`src/rtl/risc_program_loader.sv`:
```
// rtl/risc_program_loader.sv - byte-stream program loader and run controller for Single_Cycle_RISC (optional LOADER_CHECKSUM_EN)
module risc_program_loader #(
    parameter int unsigned RUN_TIMEOUT = 100000,
    parameter logic [7:0]  HDR_INSTR   = 8'hA5,
    parameter logic [7:0]  HDR_DATA    = 8'h5A,
    parameter logic [7:0]  HDR_RUN     = 8'hC3
) (
    input  logic        clk,
    input  logic        clr,
    input  logic        in_valid,
    input  logic [7:0]  in_byte,
    output logic        in_ready,
    output logic        test_normal,
    output logic        ext_instr_we,
    output logic [15:0] ext_instr_addr,
    output logic [15:0] ext_instr_data,
    output logic        ext_data_we,
    output logic [15:0] ext_data_addr,
    output logic [15:0] ext_data_data,
    input  logic        cpu_done,
    input  logic [15:0] cpu_outr,
    output logic [15:0] result,
    output logic        result_valid,
    output logic        busy,
    output logic [1:0]  err
);

    typedef enum logic [3:0] {
        S_IDLE,
        S_ADDR_H,
        S_ADDR_L,
        S_CNT_H,
        S_CNT_L,
        S_DAT_H,
        S_DAT_L,
        S_WRITE,
        S_CHK,
        S_RUN
    } state_t;

    // RUN index at which the timeout fires; only meaningful when the timeout is enabled
    localparam bit          TIMEOUT_EN   = (RUN_TIMEOUT != 0);
    localparam logic [31:0] TIMEOUT_LAST = RUN_TIMEOUT - 1;

    state_t      state;
    logic        to_data;     // current frame targets data memory
    logic [15:0] addr;
    logic [15:0] cnt;
    logic [7:0]  dat_hi;
    logic [31:0] run_cnt;
    logic        xfer;

`ifdef LOADER_CHECKSUM_EN
    logic [7:0]  chk;
`endif

    assign xfer = in_valid && in_ready;

    // Frame decoder, write strobes and run/halt controller
    always_ff @(posedge clk or negedge clr) begin
        if (!clr) begin
            state          <= S_IDLE;
            to_data        <= 1'b0;
            addr           <= 16'd0;
            cnt            <= 16'd0;
            dat_hi         <= 8'd0;
            run_cnt        <= 32'd0;
            in_ready       <= 1'b1;
            test_normal    <= 1'b0;
            ext_instr_we   <= 1'b0;
            ext_instr_addr <= 16'd0;
            ext_instr_data <= 16'd0;
            ext_data_we    <= 1'b0;
            ext_data_addr  <= 16'd0;
            ext_data_data  <= 16'd0;
            result         <= 16'd0;
            result_valid   <= 1'b0;
            busy           <= 1'b0;
            err            <= 2'd0;
`ifdef LOADER_CHECKSUM_EN
            chk            <= 8'd0;
`endif
        end else begin
            // strobes are single-cycle; only the DAT_L accept raises one
            ext_instr_we <= 1'b0;
            ext_data_we  <= 1'b0;

            case (state)
                S_IDLE: begin
                    if (xfer) begin
                        if (in_byte == HDR_INSTR || in_byte == HDR_DATA) begin
                            to_data      <= (in_byte == HDR_DATA);
                            err          <= 2'd0;
                            result_valid <= 1'b0;
                            busy         <= 1'b1;
                            state        <= S_ADDR_H;
                        end else if (in_byte == HDR_RUN) begin
                            err          <= 2'd0;
                            result_valid <= 1'b0;
                            busy         <= 1'b1;
                            in_ready     <= 1'b0;
                            test_normal  <= 1'b1;
                            run_cnt      <= 32'd0;
                            state        <= S_RUN;
                        end else begin
                            err <= 2'd1;
                        end
                    end
                end
                S_ADDR_H: begin
                    if (xfer) begin
                        addr[15:8] <= in_byte;
                        state      <= S_ADDR_L;
                    end
                end
                S_ADDR_L: begin
                    if (xfer) begin
                        addr[7:0] <= in_byte;
                        state     <= S_CNT_H;
                    end
                end
                S_CNT_H: begin
                    if (xfer) begin
                        cnt[15:8] <= in_byte;
                        state     <= S_CNT_L;
                    end
                end
                S_CNT_L: begin
                    if (xfer) begin
                        cnt[7:0] <= in_byte;
                        if ({cnt[15:8], in_byte} == 16'd0) begin
`ifdef LOADER_CHECKSUM_EN
                            state <= S_CHK;
`else
                            state <= S_IDLE;
                            busy  <= 1'b0;
`endif
                        end else begin
                            state <= S_DAT_H;
                        end
                    end
                end
                S_DAT_H: begin
                    if (xfer) begin
                        dat_hi <= in_byte;
                        state  <= S_DAT_L;
                    end
                end
                S_DAT_L: begin
                    if (xfer) begin
                        if (to_data) begin
                            ext_data_we   <= 1'b1;
                            ext_data_addr <= addr;
                            ext_data_data <= {dat_hi, in_byte};
                        end else begin
                            ext_instr_we   <= 1'b1;
                            ext_instr_addr <= addr;
                            ext_instr_data <= {dat_hi, in_byte};
                        end
                        in_ready <= 1'b0;
                        state    <= S_WRITE;
                    end
                end
                S_WRITE: begin
                    addr     <= addr + 16'd1;
                    cnt      <= cnt - 16'd1;
                    in_ready <= 1'b1;
                    if (cnt == 16'd1) begin
`ifdef LOADER_CHECKSUM_EN
                        state <= S_CHK;
`else
                        state <= S_IDLE;
                        busy  <= 1'b0;
`endif
                    end else begin
                        state <= S_DAT_H;
                    end
                end
`ifdef LOADER_CHECKSUM_EN
                S_CHK: begin
                    if (xfer) begin
                        if ((chk ^ in_byte) != 8'h00) begin
                            err <= 2'd3;
                        end
                        busy  <= 1'b0;
                        state <= S_IDLE;
                    end
                end
`endif
                S_RUN: begin
                    if (run_cnt != 32'hFFFF_FFFF) begin
                        run_cnt <= run_cnt + 32'd1;
                    end
                    // halt is checked before timeout so it wins a tie
                    if (run_cnt >= 32'd2 && !cpu_done) begin
                        result       <= cpu_outr;
                        result_valid <= 1'b1;
                        test_normal  <= 1'b0;
                        in_ready     <= 1'b1;
                        busy         <= 1'b0;
                        state        <= S_IDLE;
                    end else if (TIMEOUT_EN && run_cnt == TIMEOUT_LAST) begin
                        err         <= 2'd2;
                        test_normal <= 1'b0;
                        in_ready    <= 1'b1;
                        busy        <= 1'b0;
                        state       <= S_IDLE;
                    end
                end
                default: begin
                    in_ready    <= 1'b1;
                    test_normal <= 1'b0;
                    busy        <= 1'b0;
                    state       <= S_IDLE;
                end
            endcase

`ifdef LOADER_CHECKSUM_EN
            // running XOR over the frame, restarted by the header byte
            if (xfer) begin
                chk <= (state == S_IDLE) ? in_byte : (chk ^ in_byte);
            end
`endif
        end
    end

endmodule

```
`config.mk`:
```
export PLATFORM = asap7
export DESIGN_NAME = risc_program_loader
export DESIGN_NICKNAME = d
export VERILOG_FILES = /design/src/rtl/risc_program_loader.sv
export SDC_FILE = /design/constraint.sdc
export NUM_CORES = 1
export LEC_CHECK = 0
export ABC_AREA = 1
export BUFFER_PORTS_ARGS = -buffer_cell BUFx2_ASAP7_75t_R
export CAP_MARGIN = 20
export CORE_MARGIN = 0.75
export CORE_UTILIZATION = 60
export CORNER = WC
export CTS_CLUSTER_DIAMETER = 5
export DETAILED_ROUTE_END_ITERATION = 16
export MAX_ROUTING_LAYER = M5
export PLACE_DENSITY = 0.93
export SLEW_MARGIN = 20
export SYNTH_ARGS = -nofsm -noshare
export SYNTH_HDL_FRONTEND = slang
export SYNTH_SLANG_ARGS = --single-unit
```
`constraint.sdc`:
```
# times in ps, capacitances in fF
create_clock -name clk -period 693 [get_ports clk]
set_clock_uncertainty 10 [all_clocks]
set_input_delay 138.6 -clock clk [delete_from_list [all_inputs] [get_ports clk]]
set_output_delay 138.6 -clock clk [all_outputs]
set_load 5 [all_outputs]
```
# Word-level counts from Yosys, hierarchy flattened
# Cells that the tools add are included.
# word_totals
input_bits	28
wordCells	148
out_inout_bits	88
register_bits	165
# classes
order_cmp	1
add_sub_neg	3
reduce_logical	30
eq_ne	31
mux	59
n_bitwise	4
# op_table
op	count
$mux 32	4
$pmux 32 s2	1
$pmux 8 s2	4
$mux 4	11
$pmux 4 s9	1
$add 32x1->32 const B	1
$eq 32x17->1 const B	1
$ge 32x2->1 const B	1
$ne 32x32->1 const B	1
$ne 2x2->1 const B	15
$mux 1	27
$add 16x1->16 const B	1
$eq 16x1->1 const B	1
$eq 4x3->1 const B	4
$eq 8x8->1 const B	2
$logic_not 16->1	1
$sub 16x1->16 const B	1
$reduce_and 2->1	6
$reduce_and 5->1	2
$reduce_bool 2->1	5
$reduce_or 5->1	2
$reduce_and 3->1	3
$reduce_and 9->1	1
$eq 4x2->1 const B	2
other kinds (21)	30

# Longest topological paths before layout
# Gate-level depths: netlist (run 1).
# depth
ltp_word	5
mapped_depth	11
ltp_nobuf	10

# Least setup slack after synthesis (run 1)
# OpenSTA, ideal clock, no wires.
# synth_path
kind	reg-to-reg
from	reg state[3]
to	reg run_cnt[25]
setup_slack_ps	195.8
setup_ps	40.3
arrival_ps	446.9
required_time_ps	642.7
stages_incl_launch_ff	10
period_less_slack_ps	497.2
path_buffers	2
path_cell_list	DFFASRHQNx1 -> NAND2x1 -> NOR2x1 -> AND2x4 -> INVx4 -> AO21x1 -> BUFx5 -> NOR2x2 -> BUFx12f -> OAI21x1
# synth_between
elab_chain_len	3
elab_cells_between_ends	9
cone_classes	eq/ne: 5; mux: 1; reduce/logical: 3
# synth_lines
item	line	text
start, declared	45	state_t state;
start signal, assigned	62	state <= S_IDLE;
start signal, assigned	96	state <= S_ADDR_H;
start signal, assigned	104	state <= S_RUN;
$eq 4x4->1 or $logic_not 4->1 (tied branches)	88	case (state)
$ne 2x2->1 (no source line) or $reduce_bool 2->1 (tied branches)	n/a	
$reduce_and 5->1 (no source line)	n/a	
end signal, assigned	192	run_cnt <= run_cnt + 32'd1;
end, declared	50	logic [31:0] run_cnt;
# Parallel ways exist; a longest one is shown, timed or not.
# A chain may end at the register's enable or synchronous reset.

# Worst setup path in the final report (run 1)
# layout_path
from	reg state[3]
to	reg addr[13]
# layout_between
elab_chain_len	3
elab_cells_between_ends	6
cone_classes	eq/ne: 3; mux: 1; reduce/logical: 2
# layout_lines
item	line	text
$eq 4x1->1 or $eq 4x3->1 (tied branches)	88	
$ne 2x2->1 (no source line) or $reduce_bool 2->1 (tied branches)	n/a	
$reduce_and 2->1 (no source line)	n/a	
end signal, assigned	112	addr[15:8] <= in_byte;
end signal, assigned	165	addr <= addr + 16'd1;
end, declared	47	logic [15:0] addr;
# Parallel ways exist; a longest one is shown, timed or not.

==> results of run 1 <==
[path summary, 6_finish.rpt]
| path | slack [ps] | start | cells after the start | to |
|---|---|---|---|---|
| worst max-delay path | 77 | state[3]$_DFFE_PN0P_ | 7 | addr[13]$_DFFE_PN0P_ |
| worst min-delay path | 18 | clr | 2 | result[14]$_DFFE_PN0P_ |
| worst max register to register | 77 | state[3]$_DFFE_PN0P_ | 7 | addr[13]$_DFFE_PN0P_ |
| worst min register to register | 73 | addr[4]$_DFFE_PN0P_ | 1 | addr[4]$_DFFE_PN0P_ |
| max in group asynchronous | 521 | clr | 3 | ext_data_addr[7]$_DFFE_PN0P_ |
| min in group clk | 47 | cpu_outr[10] | 3 | result[10]$_DFFE_PN0P_ |
[cell usage after synthesis (4+ instances only)]
| cell type | number |
|---|---|
| AO21x1 | 126 |
| OAI21x1 | 82 |
| OA21x2 | 8 |
| NOR2x1 | 169 |
| OAI22x1 | 6 |
| AOI22x1 | 9 |
| DFFASRHQNx1 | 165 |
| INVx1 | 204 |
| NAND2x1 | 119 |
| NOR3x1 | 9 |
| AND3x1 | 45 |
| BUFx6f | 9 |
| AND4x1 | 5 |
| BUFx2 | 20 |
| XOR2x2 | 14 |
| AND2x2 | 40 |
| BUFx3 | 14 |
| NAND2x2 | 4 |
| AOI21x1 | 19 |
| NOR2x2 | 5 |
| OR3x1 | 14 |
| NAND3x1 | 16 |
[stage by stage]
stage          instance area [sq um]  hold slack [ps]  instances  util [%]  power [mW]
2_1_floorplan                    155             69.1       1298         -       0.187
3_3_place_gp                     163             71.9       1488      67.4       0.195
3_5_place_dp                     163             72.9       1488      67.4       0.195
4_1_cts                          169             25.8       1520      70.3       0.391
5_1_grt                          170             12.6       1522      70.6       0.401
6_report                         170             18.2       1522      70.6       0.392
[sequential cells by signal, indices dropped and copies added (netlist names), 2 cells and up]
name	cells
addr	16
ext_data_addr	16
run_cnt	32
result	16
ext_data_data	16
err	2
dat_hi	8
cnt	16
ext_instr_data	16
state	4
ext_instr_addr	16
[power by group through the flow]
stage               combinational, mW  sequential, mW  clock [mW]
floorplan                     0.00944           0.177           0
global route                   0.0211           0.173       0.207
global placement               0.0179           0.177           0
finish                         0.0198           0.173       0.199
CTS                            0.0181           0.173       0.200
detailed placement             0.0180           0.177           0
[routing by layer]
| layer | vias to the layer above | track usage, % |
|---|---|---|
| M7 | - | - |
| M6 | 0 | - |
| M5 | 0 | 1.86 |
| M4 | 53 | 2.71 |
| M3 | 784 | 25.1 |
| M2 | 5541 | 27.3 |
| M1 | 3899 | - |
[cells by family after synthesis]
family          after synthesis  share of synthesized area [%]
xor+xnor                     15                           1.63
compound gates              260                           18.4
other cells                   1                         0.0296
flops                       165                           42.4
simple gates                435                           27.9
buf+inv                     258                           9.68
[critical path, cell delays in order (launching register included)]
cell and delay, ps:
DFFASRHQNx1 113, INVx1 50, NOR2x1 50, AND2x2 88, INVx2 83, NAND2x1 104, AO21x1 50, AND2x2 29
[layout make-up]
cell class / instances / area, sq um
Clock buffer: 18 / 3.57
Clock inverter: 14 / 3.21
Fill cell: 1091 / 70.8
Inverter: 209 / 9.30
Multi-Input combinational cell: 710 / 70.8
Sequential cell: 165 / 62.5
Tap cell: 114 / 3.32
Tie cell: 165 / 7.22
Timing Repair Buffer: 127 / 10.2
==> impl_results.md, run 1 <==
* Crit path max fanout at 19
* Async SR Flop Fraction at 100%
* Gr usage total at 15.2%
* Cell leakage power at 1980 nW
* Switching power at 115 uW
* M4 wire len at approximately 370 um
* Gpl congestion at 0.629
* RSZ-0062 raised after global routing: false
* Die Ht at 17.2 um
* GRT overflow at 0
* Combinational share of power at between 5 and 6%
* Total iterations of the first detailed-routing run at 4
* Die X at approximately 17 um
* M2 wire length at around 930 um
* CTS resizes at 0
* Row count at 57
* Yosys warning count at 1
* Most common cell after layout, fill and taps aside: INVx1
* Clk buf depth at 2
* Max Freq at about 1600 MHz
* # DRC at 0
* Tightest Pin Transition at roughly 210 ps
* Die area at approximately 300 sq um
* Tmin final at about 620 ps
* Syn Inst Count at between 1000 and 1500
* Number of global-route vias before repair at between 9000 and 10000
* Clk slew on worst S/H paths at between 20 and 30 ps
* Slew Viols, Final at 0
* Final net count at 1423
* Sequential element share of the synthesized area at 42.4%
* DP HPWL at slightly above 2000 um
* Period utilization at approximately 89%
* Most frequent cells in the layout: INVx1, NOR2x1, DFFASRHQNx1, TIEHIx1, AO21x1
* Top FF cell, synth: DFFASRHQNx1
* Initial Utilization at about three fifths
* Post-synth top area cell: DFFASRHQNx1
* Setup Crit Path Kind: flop to flop
* CTS tree: built
* Synth top area share at around 42%
* Worst EP arrival at approximately 700 ps
* Cts-stage hold buffer count at 0
* Syn-to-layout area delta at 15.3%
* Pre-CTS WS at 98.1 ps
* Setup ws final at between 70 and 80 ps
* Clk sink count at between 150 and 200
* Status: complete, no violations
* Port buffer count at around 120
* Hold Crit Class: input pin to async pin
* FF+latch count, synth at roughly 170
* Crit. End Element: flop
* Net Sw Frac at just under 30%
* Clock power share at 50.8%
* Max Used Layer: M5
* Post-synth cell types at 43
* Core Footprint at between 200 and 250 sq um
* WL M3 at about 1500 um
* Via count at about 10000
* IO Pins at around 120
* Drt total wl at between 2000 and 3000 um
* Vias per std cell at between 6 and 7
* Crit start category: flop
* H-tree levels at 4
* Worst EP required at between 700 and 800 ps
* First-pass GRT wire length at 4600 um
* Num CTS Buffers at 17
* # setup viols final at 0
* IR drop worst, VDD at approximately 1200 uV
* Mean area per synthesized cell at 0.130 sq um
* Share of layout cells above drive strength 1 at roughly 18%
* Antenna-violating nets left at 0
* Setup bufs post-CTS at 0
* Root buf cell: BUFx4
* Initial drt markers at between 200 and 250
* Sequential power share at approximately 44%
* # diodes at 0
* Top cells by area, synth: DFFASRHQNx1, NOR2x1, AO21x1
* P per Cell Area at between 2000 and 2500 nW/um^2
* Clock Latency Late Sink at about 130 ps
* Setup TNS at 0 ps
* WL per Instance at 1.85 um
* Slew headroom at between 30% and 40%
* Synth Cell Area at roughly 150 sq um
* Fin. Hold Viols at 0
* Maxcap violations at 0
* Int Power at around 270 uW
* Pin count of the biggest net entering global routing at 84
(Power assumes the default switching activity.)
==> run 2, diff against run 1 <==
--- a/config.mk
+++ b/config.mk
@@ -13,7 +13,7 @@
 export CORNER = WC
 export CTS_CLUSTER_DIAMETER = 5
 export DETAILED_ROUTE_END_ITERATION = 16
-export MAX_ROUTING_LAYER = M5
+export HOLD_SLACK_MARGIN = 10.0
 export PLACE_DENSITY = 0.93
 export SLEW_MARGIN = 20
 export SYNTH_ARGS = -nofsm -noshare
==> impl_results.md, run 2 (same netlist as run 1, synthesis figures left out) <==
* Status: complete, no violations
* Slew Viols, Final at 0 (unchanged)
* Sequential power share at 44.4% (+0.3 points)
* Core Footprint at 241 sq um (unchanged)
* Syn-to-layout area delta at 14.4%
* Clock Latency Late Sink at 130 ps (+2 ps)
* Fin. Hold Viols at 0 (unchanged)
* Setup crit end: addr[13]$_DFFE_PN0P_
* FF-to-FF End: addr[13]$_DFFE_PN0P_
* Gr usage total at 11.7% (-3.5 points)
* Most frequent cells in the layout: INVx1, NOR2x1, DFFASRHQNx1, TIEHIx1, AO21x1
* Clock power share at 50.9% (about the same)
* CTS tree: built
* Period utilization at 88.8% (-0.10 points)
* Hold Crit Class: input pin to async pin
* First-pass GRT wire length at 4630 um (+0.65%)
* Placed cells at 1488 (unchanged)
* RSZ-0062 raised after global routing: false
* WL per Instance at 1.84 um (-0.40%)
* Maxcap violations at 0 (unchanged)
* # diodes at 0 (unchanged)
* Switching power at 115 uW (about the same)
* Largest Register: run_cnt
* Max Used Layer: M5
* Cell leakage power at 1960 nW (-0.96%)
* Most common cell after layout, fill and taps aside: INVx1
* Crit start category: flop
* Tightest Pin Transition at 229 ps (+16.9 ps)
* Setup bufs post-CTS at 0 (unchanged)
* Number of global-route vias before repair at 9517 (+0.69%)
* Setup Crit Path Kind: flop to flop
* Die Ht at 17.2 um (unchanged)
* Vias per std cell at 6.77 (+0.23%)
* IR drop worst, VDD at 1470 uV (+22%)
* Clk sink count at 165 (unchanged)
* Row count at 57 (unchanged)
* Max Freq at 1630 MHz (+0.11%)
* Reg2Reg Launch Point: state[3]$_DFFE_PN0P_
* Crit path max fanout at 19 (unchanged)
* Via count at 10300 (+0.17%)
* Port buffer count at 115 (unchanged)
* M4 wire len at 354 um (-5.3%)
* Share of layout cells above drive strength 1 at 17.6% (-0.059 points)
* Slew headroom at 28.4% (-5.3 points)
* # DRC at 0 (unchanged)
* Num CTS Buffers at 17 (unchanged)
* Worst EP required at 778 ps (about the same)
* M2 wire length at 953 um (+3.0%)
* Cts-stage hold buffer count at 0 (unchanged)
* R2R cell count at 7 (unchanged)
* P per Cell Area at 2310 nW/um^2 (+0.21%)
* CTS resizes at 0 (unchanged)
* H-tree levels at 4 (unchanged)
* # setup viols final at 0 (unchanged)
* Crit. End Element: flop
* Fillers at 1111 (+1.8%)
* Max reg flops at 32 (unchanged)
* Initial drt markers at 248 (+6.9%)
* Clk slew on worst S/H paths at 27 ps (about the same)
* DP HPWL at 2080 um (+1.7%)
* Gpl congestion at 0.569 (-9.5%)
* Tmin final at 615 ps (-0.696 ps)
* IO Pins at 116 (unchanged)
* Crit. Startpoint: state[3]$_DFFE_PN0P_
* Reg2Reg Setup Slack at 78 ps (about the same)
* Clk buf depth at 2 (unchanged)
* Fin cells at 1521 (-0.066%)
* Dpl cell area at 163 sq um (unchanged)
* Drt total wl at 2800 um (-0.46%)
* Root buf cell: BUFx4
* WL M3 at 1450 um (-1.8%)
* Die area at 295 sq um (unchanged)
* Antenna-violating nets left at 0 (unchanged)
* Combinational share of power at 4.7% (-0.4 points)
* Net Sw Frac at 29.5% (+0.13 points)
* Die X at 17.2 um (unchanged)
* Final net count at 1422 (-0.070%)
* Total iterations of the first detailed-routing run at 4 (unchanged)
* Worst EP arrival at 700 ps (about the same)
* Post-layout instance area at 169 sq um (-0.73%)
* Int Power at 273 uW (-0.70%)
* Pin count of the biggest net entering global routing at 77 (-8.3%)
* Initial Utilization at 61.3% (unchanged)
* Setup TNS at 0 ps (unchanged)
* GRT overflow at 0 (unchanged)
[run 2: changes by cell type in the layout (fill, tap and decap cells not counted)]
cell and delta:
CKINVDCx6p67 -1, CKINVDCx5p33 -1, BUFx8 +1, BUFx10 -1, INVx4 -1, INVx8 +1, BUFx2 +1, INVx5 +2
BUFx24 -2
[run 2: layer usage]
layer	up-vias	GRT usage (%)
M1	3897	-
M2	5609	28.0
M3	735	24.7
M4	53	2.53
M5	0	2.21
M6	0	0
M7	-	0
[run 2: power groups by stage]
stage,Sequential [mW],Clock (mW),Combinational [mW]
after floorplan,0.177,0,0.00944
after global placement,0.177,0,0.0180
after detailed placement,0.177,0,0.0180
after CTS,0.173,0.199,0.0180
after global routing,0.173,0.206,0.0198
final,0.173,0.198,0.0185
[run 2: worst min path at each step]
stage / from / end / slack, ps / cells past startpoint
global placement: addr[4]$_DFFE_PN0P_ / addr[4]$_DFFE_PN0P_ / 72 / 1
finish: clr / result[12]$_DFFE_PN0P_ / 33 / 2
detailed placement: addr[7]$_DFFE_PN0P_ / addr[7]$_DFFE_PN0P_ / 73 / 1
floorplan: addr[4]$_DFFE_PN0P_ / addr[4]$_DFFE_PN0P_ / 69 / 1
global route: clr / result[12]$_DFFE_PN0P_ / 36 / 2
CTS: clr / result[12]$_DFFE_PN0P_ / 18 / 1
[run 2: through the flow]
step / hold WS (ps) / worst slack [ps] / util (%) / power, mW
after floorplan: 69.1 / 196 / - / 0.187
after global placement: 71.9 / 106 / 67.4 / 0.195
after detailed placement: 73.2 / 96.3 / 67.4 / 0.195
after CTS: 17.6 / 88.5 / 70.1 / 0.390
after global routing: 35.5 / 56.6 / 70.1 / 0.399
final: 33.2 / 77.8 / 70.1 / 0.390
[run 2: worst max-delay path, cell delays in order (launching register included)]
cell	delay (ps)
DFFASRHQNx1	112
INVx1	49
NOR2x1	50
AND2x2	87
INVx2	84
NAND2x1	104
AO21x1	51
AND2x2	30
[run 2: final cells by class]
cell class	count	area (sq um)	area share, %
multi-input combinational	710	70.8	41.9
clock inverter	14	2.80	1.66
tap	114	3.32	1.97
timing repair buffer	126	9.45	5.59
sequential	165	62.5	37.0
clock buffer	18	3.54	2.10
inverter	209	9.30	5.51
tie	165	7.22	4.27
==> run 3, diff against run 2 <==
--- a/config.mk
+++ b/config.mk
@@ -5,7 +5,7 @@
 export SDC_FILE = /design/constraint.sdc
 export NUM_CORES = 1
 export LEC_CHECK = 0
-export ABC_AREA = 1
+export ABC_AREA = 0
 export BUFFER_PORTS_ARGS = -buffer_cell BUFx2_ASAP7_75t_R
 export CAP_MARGIN = 20
 export CORE_MARGIN = 0.75
@@ -14,7 +14,7 @@
 export CTS_CLUSTER_DIAMETER = 5
 export DETAILED_ROUTE_END_ITERATION = 16
 export HOLD_SLACK_MARGIN = 10.0
-export PLACE_DENSITY = 0.93
+export PLACE_DENSITY = 0.94
 export SLEW_MARGIN = 20
 export SYNTH_ARGS = -nofsm -noshare
 export SYNTH_HDL_FRONTEND = slang
==> impl_results.md, run 3 <==
* Crit path cell chain: OR4x1 -> OR3x1 -> OR3x1 -> OAI21x1 -> BUFx3 -> AO21x1 -> OA21x2
* Via count at 9642 (-6.3%)
* Status: complete, no violations
* Setup bufs post-CTS at 0 (unchanged)
* Fillers at 877 (-21%)
* Fraction of the mapped netlist area in simple logic gates at 19.1% (-8.8 points)
* Synth top area share at 48.7% (+6.3 points)
* Top cells by count, synth: DFFASRHQNx1, INVx1, OA21x2, AO21x1, NAND2x1
* Tightest Pin Transition at 235 ps (+6.05 ps)
* XOR/XNOR Fraction of Synth Area at 0.250% (-1.4 points)
* Cts-stage hold buffer count at 0 (unchanged)
* Total iterations of the first detailed-routing run at 4 (unchanged)
* WL M3 at 1370 um (-5.9%)
* Placed cells at 1258 (-15%)
* Net Sw Frac at 40.8% (+11 points)
* Pin count of the biggest net entering global routing at 89 (+16%)
* Adder-cell area share of the yosys netlist at 0% (unchanged)
* Row count at 53 (-7.0%)
* DP HPWL at 1840 um (-12%)
* Yosys warning count at 1 (unchanged)
* Setup TNS at 0 ps (unchanged)
* Reg2Reg Setup Slack at 77 ps (about the same)
* First-pass GRT wire length at 4190 um (-9.4%)
* Num CTS Buffers at 17 (unchanged)
* Root buf cell: BUFx4
* Max reg flops at 32 (unchanged)
* Die X at 16.1 um (-6.1%)
* Tmin final at 616 ps (+1.10 ps)
* Hold Crit Class: input pin to flop
* Clk sink count at 165 (unchanged)
* Period utilization at 88.9% (+0.16 points)
* Syn Inst Count at 916 (-19%)
* Initial Utilization at 61.6% (+0.29 points)
* Slew headroom at 26.5% (-1.9 points)
* Slew Viols, Final at 0 (unchanged)
* Hold_ws at 31.3 ps (-1.93 ps)
* Sequential element share of the synthesized area at 48.7% (+6.3 points)
* Gr usage total at 12.1% (+0.39 points)
* Top FF cell, synth: DFFASRHQNx1
* Crit path max fanout at 24 (+5)
* Die Ht at 16.1 um (-6.1%)
* Share of layout cells above drive strength 1 at 25.9% (+8.3 points)
* Crit. End Element: flop
* # diodes at 0 (unchanged)
* Sequential power share at 38.3% (-6.1 points)
* Worst EP required at 775 ps (-2 ps)
* Core Footprint at 209 sq um (-13%)
* Maxcap violations at 0 (unchanged)
* CTS tree: built
* Worst EP arrival at 699 ps (about the same)
* Syn-to-layout area delta at 17.6%
* # setup viols final at 0 (unchanged)
* P per Cell Area at 6230 nW/um^2 (+170%)
* Number of global-route vias before repair at 8553 (-10%)
* Final net count at 1203 (-15%)
* Clock Latency Late Sink at 128 ps (-2 ps)
* M4 wire len at 379 um (+7.1%)
* Drt total wl at 2600 um (-7.1%)
* H-tree levels at 4 (unchanged)
* # DRC at 0 (unchanged)
* Largest family of logic cells by synthesized area: compound AO/OA/AOI/OAI gates
* Crit start category: flop
* Initial drt markers at 217 (-13%)
* Clk buf depth at 2 (unchanged)
* Count leader, synth: DFFASRHQNx1
* M2 wire length at 791 um (-17%)
* Post-synth cell types at 39 (-9.3%)
* Cell leakage power at 1470 nW (-25%)
* Final Total Pwr at 941 uW (+140%)
* CTS resizes at 0 (unchanged)
* Synth Cell Area at 128 sq um (-13%)
* Clock power share at 19.4% (-32 points)
* Die area at 260 sq um (-12%)
* Gpl congestion at 0.560 (-1.6%)
* Fin cells at 1293 (-15%)
* Compound-Gate Fraction of Synth Area at 23.4% (+5.0 points)
* IR drop worst, VDD at 2560 uV (+75%)
* Clk slew on worst S/H paths at 28 ps (about the same)
* FF+latch count, synth at 165 (unchanged)
* Worst path slowest cell: DFFASRHQNx1
* IO Pins at 116 (unchanged)
* Int Power at 556 uW (+100%)
* RSZ-0062 raised after global routing: false
* Switching power at 384 uW (+230%)
* Top cells by area, synth: DFFASRHQNx1, OA21x2, AO21x1
* Port buffer count at 115 (unchanged)
* Largest Register: run_cnt
* GRT overflow at 0 (unchanged)
* Crit-path max cell delay at 131 ps (+20 ps)
* WL per Instance at 2.01 um (+9.3%)
* Setup Crit Path Kind: flop to flop
* Fin util at 72.4% (+2.3 points)
* Antenna-violating nets left at 0 (unchanged)
* Max Freq at 1620 MHz (-0.18%)
* Fin. Hold Viols at 0 (unchanged)
* Vias per std cell at 7.46 (+10%)
* Worst path most repeated cell: OR3x1
* Async SR Flop Fraction at 100% (unchanged)
* Mean area per synthesized cell at 0.140 sq um (+7.7%)
* Post-synth top area cell: DFFASRHQNx1
* Combinational share of power at 42.3% (+38 points)
* Most frequent cells in the layout: DFFASRHQNx1, TIEHIx1, INVx1
-- run 3: cell count changes after synthesis, moves of 14 or more --
| cell | previous run | this run |
|---|---|---|
| OR3x1 | 14 | 38 |
| NAND3x1 | 16 | 1 |
| NAND2x1 | 119 | 84 |
| OA21x2 | 8 | 96 |
| INVx1 | 204 | 142 |
| AND4x1 | 5 | 19 |
| AND2x2 | 40 | 16 |
| NOR2x1 | 169 | 24 |
| OAI21x1 | 82 | 28 |
| BUFx2 | 20 | 52 |
| OR4x1 | 0 | 24 |
| AO21x1 | 126 | 86 |
-- run 3: path summary, 6_finish.rpt --
| check | from | endpoint | cells past startpoint |
|---|---|---|---|
| max | run_cnt[9]$_DFFE_PN0P_ | run_cnt[13]$_DFFE_PN0P_ | 7 |
| min | cpu_outr[12] | result[12]$_DFFE_PN0P_ | 2 |
| max reg2reg | run_cnt[9]$_DFFE_PN0P_ | run_cnt[13]$_DFFE_PN0P_ | 7 |
| min reg2reg | result_valid$_DFFE_PN0P_ | result_valid$_DFFE_PN0P_ | 1 |
| max in group asynchronous | clr | cnt[5]$_DFFE_PN0P_ | 5 |
| min in group asynchronous | clr | run_cnt[4]$_DFFE_PN0P_ | 3 |
-- run 3: per-layer routing --
| layer | share of wire (%) | vias up | global-route usage [%] |
|---|---|---|---|
| M7 | 0 | - | 0 |
| M1 | - | 3465 | - |
| M4 | 15 | 98 | 2.75 |
| M6 | 0.038 | 0 | 0 |
| M3 | 53 | 929 | 25.5 |
| M2 | 30 | 5148 | 28.6 |
| M5 | 2.4 | 2 | 2.52 |
-- run 3: worst max-delay path: cells and delay by family (launching register included) --
kind / cells / cell delay, ps
AOI/OAI and AO/OA: 3 / 118
buffers and inverters: 1 / 72
DFF: 1 / 131
and+or+nand+nor: 3 / 243
-- run 3: cell type report --
type | count | area (sq um) | share of cell area (%)
clock buffers | 17 | 3.37 | 2.23
well taps | 106 | 3.09 | 2.05
inverters | 143 | 6.30 | 4.17
repair buffers | 137 | 10.9 | 7.25
tie cells | 165 | 7.22 | 4.78
multi-input cells | 546 | 54.9 | 36.3
flip-flops and latches | 165 | 62.5 | 41.4
clock inverters | 14 | 2.71 | 1.79
-- run 3: through the flow --
| stage | worst slack [ps] | instance area (sq um) |
|---|---|---|
| floorplan | 138 | 136 |
| global placement | 102 | 144 |
| detailed placement | 95.2 | 144 |
| CTS | 83.4 | 150 |
| global route | 65.0 | 151 |
| finish | 76.7 | 151 |
-- run 3: cell families after synthesis --
group,after synthesis
AOI/OAI and AO/OA,278
xor gates and xnor gates,2
DFF,165
buffers and inverters,204
and+or+nand+nor,266
other,1
-- run 3: power groups by stage --
stage / Sequential [mW] / Clock [mW] / Combinational (mW)
floorplan: 0.346 / 0 / 0.334
global placement: 0.360 / 0 / 0.386
detailed placement: 0.362 / 0 / 0.392
CTS: 0.359 / 0.183 / 0.395
global route: 0.365 / 0.191 / 0.415
finish: 0.360 / 0.183 / 0.398
